### src/rtl/mux2x1_rr_pkg.sv
// Shared constants for the two-lane round-robin merge block.
package mux2x1_rr_pkg;

  localparam int WIDTH_DEF = 8;
  localparam int DEPTH_DEF = 4;

  localparam logic LANE0 = 1'b0;
  localparam logic LANE1 = 1'b1;

endpackage

### src/rtl/mux2x1_rr_fifo_lane.sv
// Per-lane FIFO. A push is judged against the count before any same-cycle pop,
// so a full lane refuses a write even while it is being drained.
module fifo_lane
  import mux2x1_rr_pkg::*;
#(
  parameter int WIDTH = WIDTH_DEF,
  parameter int DEPTH = DEPTH_DEF
) (
  input  logic                     clk,
  input  logic                     reset,
  input  logic                     push,
  input  logic                     pop,
  input  logic [WIDTH-1:0]         din,
  output logic [WIDTH-1:0]         dout,
  output logic                     full,
  output logic                     empty,
  output logic [$clog2(DEPTH):0]   count
);

  localparam int AW = $clog2(DEPTH);
  localparam logic [AW:0] FULL_CNT = (AW+1)'(DEPTH);

  logic [WIDTH-1:0] mem_q [DEPTH];
  logic [WIDTH-1:0] mem_d [DEPTH];
  logic [AW-1:0]    wptr_q, wptr_d, rptr_q, rptr_d;
  logic [AW:0]      count_q, count_d;
  logic             wr_en, rd_en;

  assign full  = (count_q == FULL_CNT);
  assign empty = (count_q == '0);
  assign count = count_q;
  assign dout  = mem_q[rptr_q];
  assign wr_en = push & ~full;
  assign rd_en = pop & ~empty;

  // Next-state: pointers wrap naturally at DEPTH because DEPTH is a power of two.
  always_comb begin
    mem_d   = mem_q;
    wptr_d  = wptr_q;
    rptr_d  = rptr_q;
    count_d = count_q;
    if (wr_en) begin
      mem_d[wptr_q] = din;
      wptr_d        = wptr_q + 1'b1;
    end
    if (rd_en) rptr_d = rptr_q + 1'b1;
    case ({wr_en, rd_en})
      2'b10:   count_d = count_q + 1'b1;
      2'b01:   count_d = count_q - 1'b1;
      default: count_d = count_q;
    endcase
  end

  // Control state, cleared by the synchronous active-low reset.
  always_ff @(posedge clk) begin
    if (!reset) begin
      wptr_q  <= '0;
      rptr_q  <= '0;
      count_q <= '0;
    end else begin
      wptr_q  <= wptr_d;
      rptr_q  <= rptr_d;
      count_q <= count_d;
    end
  end

  // Storage needs no reset; stale entries are unreachable once count is zero.
  always_ff @(posedge clk) begin
    mem_q <= mem_d;
  end

endmodule

### src/rtl/mux2x1_rr.sv
// Two-lane merge: each lane is buffered, a round-robin arbiter picks a lane
// whenever the registered output stage is free, and drops are flagged sticky.
module mux2x1_rr
  import mux2x1_rr_pkg::*;
#(
  parameter int WIDTH = WIDTH_DEF,
  parameter int DEPTH = DEPTH_DEF
) (
  input  logic             clk,
  input  logic             reset,
  input  logic [WIDTH-1:0] Entrada0,
  input  logic             validEntrada0,
  input  logic [WIDTH-1:0] Entrada1,
  input  logic             validEntrada1,
  input  logic             readyOut,
  output logic [WIDTH-1:0] Salida,
  output logic             validSalida,
  output logic             lleno0,
  output logic             lleno1,
  output logic             overflow0,
  output logic             overflow1
);

  localparam int CW = $clog2(DEPTH) + 1;

  logic [WIDTH-1:0] head0, head1;
  logic             empty0, empty1;
  logic [CW-1:0]    cnt0, cnt1;
  logic             pop0, pop1;
  logic             free, ne0, ne1, gnt_vld, gnt;

  logic [WIDTH-1:0] salida_q, salida_d;
  logic             valid_q, valid_d;
  logic             last_grant_q, last_grant_d;
  logic             ovf0_q, ovf0_d, ovf1_q, ovf1_d;

  fifo_lane #(.WIDTH(WIDTH), .DEPTH(DEPTH)) u_lane0 (
    .clk(clk), .reset(reset), .push(validEntrada0), .pop(pop0), .din(Entrada0),
    .dout(head0), .full(lleno0), .empty(empty0), .count(cnt0)
  );

  fifo_lane #(.WIDTH(WIDTH), .DEPTH(DEPTH)) u_lane1 (
    .clk(clk), .reset(reset), .push(validEntrada1), .pop(pop1), .din(Entrada1),
    .dout(head1), .full(lleno1), .empty(empty1), .count(cnt1)
  );

  // Arbitration and output-stage next state; contention goes to the lane not served last.
  always_comb begin
    free    = ~valid_q | readyOut;
    ne0     = (cnt0 != '0);
    ne1     = (cnt1 != '0);
    gnt_vld = 1'b0;
    gnt     = LANE0;
    if (free) begin
      if (ne0 && ne1) begin
        gnt_vld = 1'b1;
        gnt     = (last_grant_q == LANE0) ? LANE1 : LANE0;
      end else if (ne0) begin
        gnt_vld = 1'b1;
        gnt     = LANE0;
      end else if (ne1) begin
        gnt_vld = 1'b1;
        gnt     = LANE1;
      end
    end
    pop0 = gnt_vld & (gnt == LANE0) & ~empty0;
    pop1 = gnt_vld & (gnt == LANE1) & ~empty1;

    salida_d     = salida_q;
    valid_d      = valid_q;
    last_grant_d = last_grant_q;
    if (free) begin
      valid_d = gnt_vld;
      if (gnt_vld) begin
        salida_d     = (gnt == LANE1) ? head1 : head0;
        last_grant_d = gnt;
      end
    end
    ovf0_d = ovf0_q | (validEntrada0 & lleno0);
    ovf1_d = ovf1_q | (validEntrada1 & lleno1);
  end

  // Output register and sticky flags; reset also discards any word held for readyOut.
  always_ff @(posedge clk) begin
    if (!reset) begin
      salida_q     <= '0;
      valid_q      <= 1'b0;
      last_grant_q <= LANE1;
      ovf0_q       <= 1'b0;
      ovf1_q       <= 1'b0;
    end else begin
      salida_q     <= salida_d;
      valid_q      <= valid_d;
      last_grant_q <= last_grant_d;
      ovf0_q       <= ovf0_d;
      ovf1_q       <= ovf1_d;
    end
  end

  assign Salida      = salida_q;
  assign validSalida = valid_q;
  assign overflow0   = ovf0_q;
  assign overflow1   = ovf1_q;

endmodule

### config.mk
export PLATFORM = asap7
export DESIGN_NAME = mux2x1_rr
export DESIGN_NICKNAME = d
export VERILOG_FILES = /design/src/rtl/mux2x1_rr_pkg.sv /design/src/rtl/mux2x1_rr_fifo_lane.sv /design/src/rtl/mux2x1_rr.sv
export SDC_FILE = /design/constraint.sdc
export NUM_CORES = 1
export LEC_CHECK = 0
export ABC_CLOCK_PERIOD_IN_PS = 410
export BUFFER_PORTS_ARGS = -buffer_cell BUFx2_ASAP7_75t_R
export CAP_MARGIN = 20
export CORE_MARGIN = 0.75
export CORE_UTILIZATION = 60
export CORNER = BC
export DETAILED_ROUTE_END_ITERATION = 7
export HOLD_SLACK_MARGIN = 5.0
export PLACE_DENSITY = 0.83
export SYNTH_ARGS = -nofsm -noshare
export SYNTH_HDL_FRONTEND = slang
export SYNTH_HIERARCHICAL = 1
export SYNTH_MINIMUM_KEEP_SIZE = 0
export SYNTH_SLANG_ARGS = --single-unit
export TNS_END_PERCENT = 20
### constraint.sdc
# times in ps, capacitances in fF
create_clock -name clk -period 410 [get_ports clk]
set_clock_uncertainty 15 [all_clocks]
set_input_delay 82 -clock clk [delete_from_list [all_inputs] [get_ports clk]]
set_output_delay 82 -clock clk [all_outputs]
set_load 1 [all_outputs]
==> metrics.txt, run 1 <==
status=finished clean; row cnt=38; Final Critical Period=289.1 ps; Placer Congestion=0.5592; routed vias/inst=6.926; Power Density=16,170 nW/um^2; Levels on crit path=8; startpoint types=register; Worst-Skew Late Latency=49 ps; HPWL Detailed=728.6 um; H-Tree Depth=3; Worst-path clk slew=31 ps; PortBufs=33; Slowest cell on crit path=DFFHQNx1; post-CTS resize count=0; CORE AREA=107.5 um^2; hold_ws=30.62 ps; syn_area_per_cell=0.1279 um^2; worst path cell trace=INVx1 > OR3x1 > AO221x1 > NOR2x1 > XOR2x2 > NOR2x1 > XNOR2x2 > AND2x2; kind of critical path=register to register; io pins=34; Vert. Die Dim=12.00 um; R2R setup slack=121 ps; final-stage net count=552; Post-Synthesis Cell Area=66.15 um^2; Synth Register Bits=90; Worst setup startpoint=u_lane0/count[0]$_SDFFE_PN0P_; total vias in the final route=4,232; WL M2=437 um; hold buffers post-CTS=0; total power=1.109 mW; post-synth cell types=31; first-pass GRT wire length=1789 um; WL M3=510 um; CP Buf/Inv Count=1; multi-input logic area=33.15 um^2; final instance area=68.58 um^2; Ant. Diodes=0; top cells by area, synth=DFFHQNx1 (40%), NAND2x1 (10%), OA21x2 (8.2%); CP max FO=11; First DRT Iteration DRCs=157; die area=144.0 um^2; Syn. warnings=34; layout cell share with drive strength beyond 1=30.84%; peak supply drop=7.003 mV; Hold Vio Cnt, Final=0; Tot GR Track Use=9.276%; Die W=12.00 um; Reg2Reg Depth=8; Worst-Margin Slew=201.2 ps; Crit Reg-Reg Startpoint=u_lane0/count[0]$_SDFFE_PN0P_; vias in the first global route=4,087; final setup fails=0; Hold Path Class=register to register; Area growth, synth to finish=3.682%; setup TNS=0 ps; Worst Path Arrival=316 ps; total CTS buffers=9; Final Worst Setup Slack=120.9 ps; 1st-pass router iterations=3; fmax=3459 MHz; CTS tree=built; M4 wire len=74 um; top-area cell type share of the netlist area=39.67%; worst rel slew slack=37.11%; Post-Route WL=1060 um; largest area contributor in the netlist=DFFHQNx1; largest net degree at the start of global routing=34; Root Driver=BUFx2; Initial Utilization=61.54%; DP Worst Slack=124.4 ps; Reg area=26.24 um^2; Crit path top cell by count=NOR2x1; drt wl/cell=1.735 um; CP top delay family=simple AND/OR/NAND/NOR gates; Remaining DRCs=0; RSZ-0062 raised after global routing=false; number of routed nets with antenna violations=0; part of the cycle the worst path needs=70.52%; remaining global-route overflow=0; Cells after Synth=517; clk sinks=90; Hold Crit Start=u_lane1/mem_q[20]$_DFFE_PP_; sequential element share of the synthesized area=39.67%; Post-Syn Nets=538; Fillers=578; Max Cap Violations=0; CP Capture Type=register; hold path cells=2; worst path required time=436 ps; crit-path max cell delay=68 ps; instance area at placement=67.00 um^2; Max Root-Sink Buffers=2; setup bufs post-CTS=0; max-slew violations=0; Lkg Pwr=41.70 nW
-- synthesized netlist by cell type --
cell,number
AO21x1,51
AND2x2,8
DFFHQNx1,90
AND2x4,4
BUFx4f,2
NOR3x1,4
OR2x2,1
INVx3,3
XNOR2x2,4
NAND2x1,79
AO221x1,9
AND4x2,1
XOR2x2,2
OR3x1,7
NAND2x2,4
AO21x2,5
BUFx12f,2
AOI22x1,2
XNOR2x1,2
OR3x4,1
AND3x2,7
BUFx3,4
NOR2x1,22
INVx1,59
OA211x2,20
BUFx6f,15
OA21x2,53
AND3x1,41
AO211x2,2
OAI21x1,4
BUFx2,9
-- area by class of cell --
type,instances,area share [%]
Clock buffer,15,2.317
Inverter,62,4.082
Multi-Input combinational cell,333,48.34
Sequential cell,90,38.27
Tap cell,76,3.231
Timing Repair Buffer,35,3.763
-- cells by family (layout without fill, tap and decap cells) --
| group | Yosys count | count (layout) | share of synthesized area [%] |
|---|---|---|---|
| AO/OA/AOI/OAI | 146 | 146 | 23.05 |
| XOR/XNOR | 8 | 8 | 1.984 |
| buffers and inverters | 94 | 112 | 10.20 |
| flip-flops | 90 | 90 | 39.67 |
| AND/OR/NAND/NOR | 179 | 179 | 25.08 |
-- worst register-to-register path: stages (launching register included) --
cell,delay [ps]
DFFHQNx1,68
INVx1,23
OR3x1,28
AO221x1,41
NOR2x1,30
XOR2x2,33
NOR2x1,8
XNOR2x2,22
AND2x2,14
-- registers in the layout (all words and copies together), names as in the netlist, 3 cells and up --
register	cells
u_lane1/mem_q	32
u_lane0/mem_q	32
Salida	8
u_lane1/count	3
u_lane0/count	3
-- layer usage --
metal | part of all wire, % | track usage, % | up-vias
M1 | - | - | 1734
M2 | 41 | 22.00 | 2281
M3 | 48 | 17.73 | 184
M4 | 7.0 | 1.957 | 33
M5 | 3.5 | 3.770 | 0
M6 | 0 | 0 | 0
M7 | 0 | 0 | -
-- stage by stage --
step / instances / utilization, %
finish: 611 / 63.81
global route: 611 / 63.81
CTS: 611 / 63.81
detailed placement: 596 / 62.33
global placement: 596 / 62.33
floorplan: 517 / -
-- layout by cell type (no fill, tap or decap), drive strengths merged --
cell type | synthesis | layout
INV | 62 | 62
AND2 | 12 | 12
AND4 | 1 | 1
OA21 | 53 | 53
BUF | 32 | 50
NAND2 | 83 | 83
AOI22 | 2 | 2
AO211 | 2 | 2
OA211 | 20 | 20
XNOR2 | 6 | 6
OR2 | 1 | 1
DFFHQN | 90 | 90
AO21 | 56 | 56
XOR2 | 2 | 2
OAI21 | 4 | 4
AND3 | 48 | 48
OR3 | 8 | 8
AO221 | 9 | 9
NOR3 | 4 | 4
NOR2 | 22 | 22
-- final timing paths --
kind / endpoint
min: u_lane1/mem_q[20]$_DFFE_PP_
max: u_lane1/count[0]$_SDFFE_PN0P_
min reg2reg: u_lane1/mem_q[20]$_DFFE_PP_
max reg2reg: u_lane1/count[0]$_SDFFE_PN0P_
-- power by group --
part	leakage (nW)	total [mW]	internal (mW)	switching, mW
clock	1.20	0.195	0.0857	0.109
sequential	13.7	0.558	0.483	0.0749
combinational	26.9	0.355	0.210	0.146
(Power assumes the default switching activity.)
==> inputs of run 2 (changes only) <==
ABC_AREA = 1   (was not set)
ABC_CLOCK_PERIOD_IN_PS = 290   (was 410)
clock period = 290 ps   (was 410 ps; I/O delays follow)
==> run 2 against run 1 <==
Net effect: worst setup slack got worse by 86 ps; hold slack got worse by 21 ps; sequential cell count did not move; critical path type unchanged; critical path depth rose by 3; die area fell by 2.2%; via count fell by 3.7%; clock-buffer cell count did not move; maximum frequency rose by 14%.
==> metrics.txt, run 2 <==
kind of critical path=register to register; peak supply drop=15.36 mV; io pins=34; final instance area=69.40 um^2; Die W=11.87 um; most common cell after layout, fill and taps aside=NAND2x1; Max Cap Violations=0; top-area cell type share of the netlist area=40.71%; instance area at placement=67.69 um^2; fmax=3926 MHz; worst rel slew slack=69.07%; commonest non-fill, non-tap cells in the layout=NAND2x1 (99), DFFHQNx1 (90), AO21x1 (71); Net Sw Power=0.6799 mW; post-synth cell types=25; Initial Utilization=60.93%; Post-Synthesis Cell Area=64.47 um^2; CORE AREA=105.8 um^2; count leader, synth=NAND2x1; number of routed nets with antenna violations=0; Syn. warnings=34; Crit Reg-Reg Startpoint=u_lane0/count[0]$_SDFFE_PN0P_; register share of total power=42.4%; syn_area_per_cell=0.1308 um^2; Worst-Skew Late Latency=48 ps; Worst-Margin Slew=98.97 ps; hold path cells=2; Final Critical Period=254.7 ps; top cells by area, synth=DFFHQNx1 (41%), NAND2x1 (13%), OA21x2 (11%); startpoint types=register; R2R setup slack=35 ps; H-Tree Depth=3; First DRT Iteration DRCs=53; Most used DFF post-synth=DFFHQNx1; total vias in the final route=4,077; sequential element share of the synthesized area=40.71%; Final Worst Setup Slack=35.28 ps; Post-Route WL=997 um; Clock Power Share=14.9%; CP max FO=6; DP Worst Slack=36.40 ps; Placer Congestion=0.5496; RSZ-0062 raised after global routing=false; total power=1.931 mW; total CTS buffers=9; Worst-path clk slew=30 ps; Cells after Synth=493; remaining global-route overflow=0; setup bufs post-CTS=0; Final Core Density=65.58%; Ant. Diodes=0; drt wl/cell=1.648 um; Synth Register Bits=90; synth cell count leaders=NAND2x1 (99), DFFHQNx1 (90), AO21x1 (71), OA21x2 (67), INVx1 (38); final-stage net count=546; Hold Vio Cnt, Final=0; Area growth, synth to finish=7.643%; Remaining DRCs=0; final setup fails=0; Tot GR Track Use=9.465%; largest area contributor in the netlist=DFFHQNx1; Reg2Reg Depth=11; Comb pwr share=42.7%; max-slew violations=0; status=finished clean; post-CTS resize count=0; part of the cycle the worst path needs=87.83%; layout cell share with drive strength beyond 1=29.30%; CTS tree=built; first-pass GRT wire length=1723 um; Hold Crit Start=Entrada1[5]; r2r endpoint=u_lane0/rptr_q[1]$_SDFFE_PN0P_; vias in the first global route=3,946; Async S/R FF share, synth=0%; hold buffers post-CTS=0; die area=140.8 um^2; Power Density=27,820 nW/um^2; Max Root-Sink Buffers=2; Lkg Pwr=41.51 nW; Post-Syn Nets=514; row cnt=38; routed vias/inst=6.739; 1st-pass router iterations=3; switch share=35.21%; Internal=1.251 mW; Vert. Die Dim=11.87 um; clk sinks=90; CP Capture Type=register; setup TNS=0 ps; worst path required time=315 ps; HPWL Detailed=703.1 um; Worst Hold Path EP=u_lane1/mem_q[29]$_DFFE_PP_; Root Driver=BUFx2; Hold Path Class=input port to register; PortBufs=33; largest net degree at the start of global routing=25; Worst Path Arrival=280 ps
[run 2: cell types whose count changed after synthesis, sizes merged, moves of 8 or more]
cell,delta
AND3,-42
AO21,+15
NAND2,+27
OA21,+14
OR3,-8
AOI21,+23
BUF,-11
OA211,-20
AO221,-9
OAI21,+17
NAND3,+8
INV,-21
[run 2: power by group through the flow]
stage / Sequential (mW) / Combinational, mW / Clock, mW
floorplan: 0.831 / 0.755 / 0
global placement: 0.836 / 0.817 / 0
detailed placement: 0.839 / 0.826 / 0
CTS: 0.820 / 0.828 / 0.290
global route: 0.829 / 0.868 / 0.307
finish: 0.819 / 0.824 / 0.288
[run 2: area by class of cell]
| type | count | area (um^2) |
|---|---|---|
| fill | 588 | 36.42 |
| tap | 76 | 2.216 |
| timing repair buffer | 42 | 3.193 |
| inverter | 41 | 1.837 |
| clock buffer | 15 | 1.706 |
| sequential | 90 | 26.24 |
| multi-input combinational | 341 | 34.20 |
[run 2: per-layer routing]
metal | vias to the layer above | part of all wire [%] | track usage [%] | routed length (um)
M1 | 1684 | - | - | -
M2 | 2187 | 41 | 22.70 | 413
M3 | 182 | 48 | 18.51 | 481
M4 | 24 | 7.8 | 2.443 | 78
M5 | 0 | 2.3 | 2.624 | 23
M6 | 0 | 0 | 0 | 0
M7 | - | 0 | 0 | 0
[run 2: worst max-delay path by stage]
stage	from	end	slack [ps]	cells after the start
after global placement	u_lane0/count[0]$_SDFFE_PN0P_	u_lane0/rptr_q[1]$_SDFFE_PN0P_	41	11
final	u_lane0/count[0]$_SDFFE_PN0P_	u_lane0/rptr_q[1]$_SDFFE_PN0P_	35	11
after CTS	u_lane0/count[0]$_SDFFE_PN0P_	u_lane0/rptr_q[1]$_SDFFE_PN0P_	36	11
after global routing	u_lane0/count[0]$_SDFFE_PN0P_	u_lane0/rptr_q[1]$_SDFFE_PN0P_	25	11
after detailed placement	u_lane0/count[0]$_SDFFE_PN0P_	u_lane0/rptr_q[1]$_SDFFE_PN0P_	36	11
after floorplan	u_lane1/count[2]$_SDFFE_PN0P_	u_lane0/rptr_q[1]$_SDFFE_PN0P_	15	12
[run 2: worst max-delay path, stage by stage (launching register included)]
cell      delay [ps]
DFFHQNx1          58
INVx1             29
INVx2             10
NAND2x1            8
OAI21x1           15
NAND2x2           12
AND3x4            20
OAI21x1           13
NOR2x1            21
NAND2x1           11
AND2x2            16
OA21x2            16
[run 2: cells by family (layout without fill, tap and decap cells)]
logic type / Yosys count / in the layout / share of synthesized area [%]
AOI/OAI and AO/OA: 182 / 182 / 28.20
DFF: 90 / 90 / 40.71
buffers and inverters: 62 / 98 / 6.242
and+or+nand+nor: 156 / 156 / 24.11
xor gates and xnor gates: 3 / 3 / 0.7463
[run 2: metrics by stage]
stage / std cells / hold WS [ps]
final: 605 / 9.790
after global routing: 605 / 5.647
after CTS: 605 / 8.460
after detailed placement: 590 / 29.01
after global placement: 590 / 29.05
after floorplan: 493 / 28.15
==> inputs of run 3 (changes only) <==
BUFFER_PORTS_ARGS = not set   (was -buffer_cell BUFx2_ASAP7_75t_R)
CELL_PAD_IN_SITES_DETAIL_PLACEMENT = 1   (was not set)
CELL_PAD_IN_SITES_GLOBAL_PLACEMENT = 1   (was not set)
CORE_UTILIZATION = 51   (was 60)
DONT_BUFFER_PORTS = 1   (was not set)
PLACE_DENSITY = 0.84   (was 0.83)
==> run 3 against run 2 <==
Net effect: non-clock buffer count is 12 lower; sequential cell count stayed put; largest power group is now registers; maximum frequency is 0.25% higher; final area is 0.61% lower; worst setup slack better by 0.63 ps; clock power is 13% higher; critical endpoint unchanged; routed wire length is 8.6% higher.
==> metrics.txt, run 3 (synthesis results as in run 2) <==
Die W=12.74 um; first-pass GRT wire length=1816 um; final setup fails=0; Ant. Diodes=0; Slowest cell on crit path=DFFHQNx1; most common cell after layout, fill and taps aside=NAND2x1; Finished Layout Cells=600; commonest non-fill, non-tap cells in the layout=NAND2x1 (99), DFFHQNx1 (90), AO21x1 (71); CORE AREA=124.3 um^2; Lkg Pwr=41.18 nW; row cnt=41; Area growth, synth to finish=6.987%; CP Capture Type=register; total CTS buffers=9; Tot GR Track Use=8.692%; max-slew violations=0; Max Root-Sink Buffers=2; H-Tree Depth=3; layout cell share with drive strength beyond 1=27.80%; RSZ-0062 raised after global routing=false; status=finished clean; Final Core Density=55.48%; instance area at placement=65.46 um^2; crit-path max cell delay=57 ps; clk sinks=90; Worst-path clk slew=21 ps; Placer Congestion=0.5399; part of the cycle the worst path needs=87.62%; placed cells=563; io pins=34; CP top delay family=simple AND/OR/NAND/NOR gates; PortBufs=0; Post-Route WL=1083 um; kind of critical path=register to register; 1st-pass router iterations=4; number of routed nets with antenna violations=0; Remaining DRCs=0; remaining global-route overflow=0; die area=162.4 um^2; hold_ws=8.548 ps; final-stage net count=534; routed vias/inst=6.795; worst path cell trace=INVx1 > INVx2 > NAND2x1 > OAI21x1 > NAND2x2 > AND3x4 > OAI21x1 > NOR2x1 > NAND2x1 > AND2x2 > OA21x2; Max Cap Violations=0; CTS tree=built; CP max FO=6; total power=1.951 mW; peak supply drop=12.44 mV; Worst-Skew Late Latency=49 ps; Final Critical Period=254.1 ps; post-CTS resize count=0; Worst-Margin Slew=101.5 ps; fmax=3936 MHz; Hold Path Class=input port to register; vias in the first global route=3,939; Root Driver=BUFx4; Hold Vio Cnt, Final=0; Final Worst Setup Slack=35.91 ps; drt wl/cell=1.805 um; startpoint types=register; total vias in the final route=4,077; final instance area=68.98 um^2; largest net degree at the start of global routing=24; Vert. Die Dim=12.74 um; HPWL Detailed=758.9 um; Initial Utilization=51.85%; Worst Path Arrival=280 ps; worst rel slew slack=68.29%; Power Density=28,290 nW/um^2; DP Worst Slack=34.44 ps; First DRT Iteration DRCs=58; worst path required time=316 ps; setup TNS=0 ps; CP Buf/Inv Count=2
run 3: changes by cell type in the layout (fill, tap and decap cells not counted):
| cell | change |
|---|---|
| INVx3 | +4 |
| BUFx4f | -2 |
| BUFx2 | -23 |
| INVx5 | +1 |
| BUFx4 | +9 |
run 3: power breakdown:
group | internal, mW | leakage, nW | total [mW] | switching (mW)
clock network | 0.153 | 1.65 | 0.324 | 0.171
logic | 0.382 | 26.3 | 0.808 | 0.426
registers | 0.718 | 13.3 | 0.819 | 0.101
run 3: path summary, 6_finish.rpt:
path | from | end | slack (ps) | cells after the start
worst max-delay path | u_lane0/count[0]$_SDFFE_PN0P_ | u_lane0/rptr_q[1]$_SDFFE_PN0P_ | 36 | 11
worst min-delay path | validEntrada0 | u_lane0/wptr_q[0]$_SDFFE_PN0P_ | 9 | 3
worst max register to register | u_lane0/count[0]$_SDFFE_PN0P_ | u_lane0/rptr_q[1]$_SDFFE_PN0P_ | 36 | 11
worst min register to register | u_lane1/mem_q[11]$_DFFE_PP_ | u_lane1/mem_q[11]$_DFFE_PP_ | 30 | 2
run 3: layout make-up:
| type | count | area, um^2 |
|---|---|---|
| clock inverter | 5 | 0.3937 |
| fill | 873 | 55.36 |
| clock buffer | 11 | 1.589 |
| sequential | 90 | 26.24 |
| timing repair buffer | 30 | 2.318 |
| tap | 82 | 2.391 |
| multi-input combinational | 341 | 34.20 |
| inverter | 41 | 1.837 |
run 3: routing by layer:
layer / global-route usage (%) / part of all wire (%) / routed length [um]
M7: 0 / 0 / 0
M6: 0 / 0 / 0
M5: 3.284 / 2.7 / 29
M4: 2.626 / 7.3 / 79
M3: 17.28 / 48 / 524
M2: 19.42 / 42 / 450
run 3: what timing repair did:
action / in CTS / in global routing
setup buffers: 0 / 0
hold buffers: 19 / 2
hold endpoints to repair: 87 / 2
run 3: worst register-to-register path: stages (launching register included):
cell and delay, ps:
DFFHQNx1 57, INVx1 30, INVx2 10, NAND2x1 8, OAI21x1 15, NAND2x2 12, AND3x4 20, OAI21x1 13
NOR2x1 22, NAND2x1 12, AND2x2 17, OA21x2 15
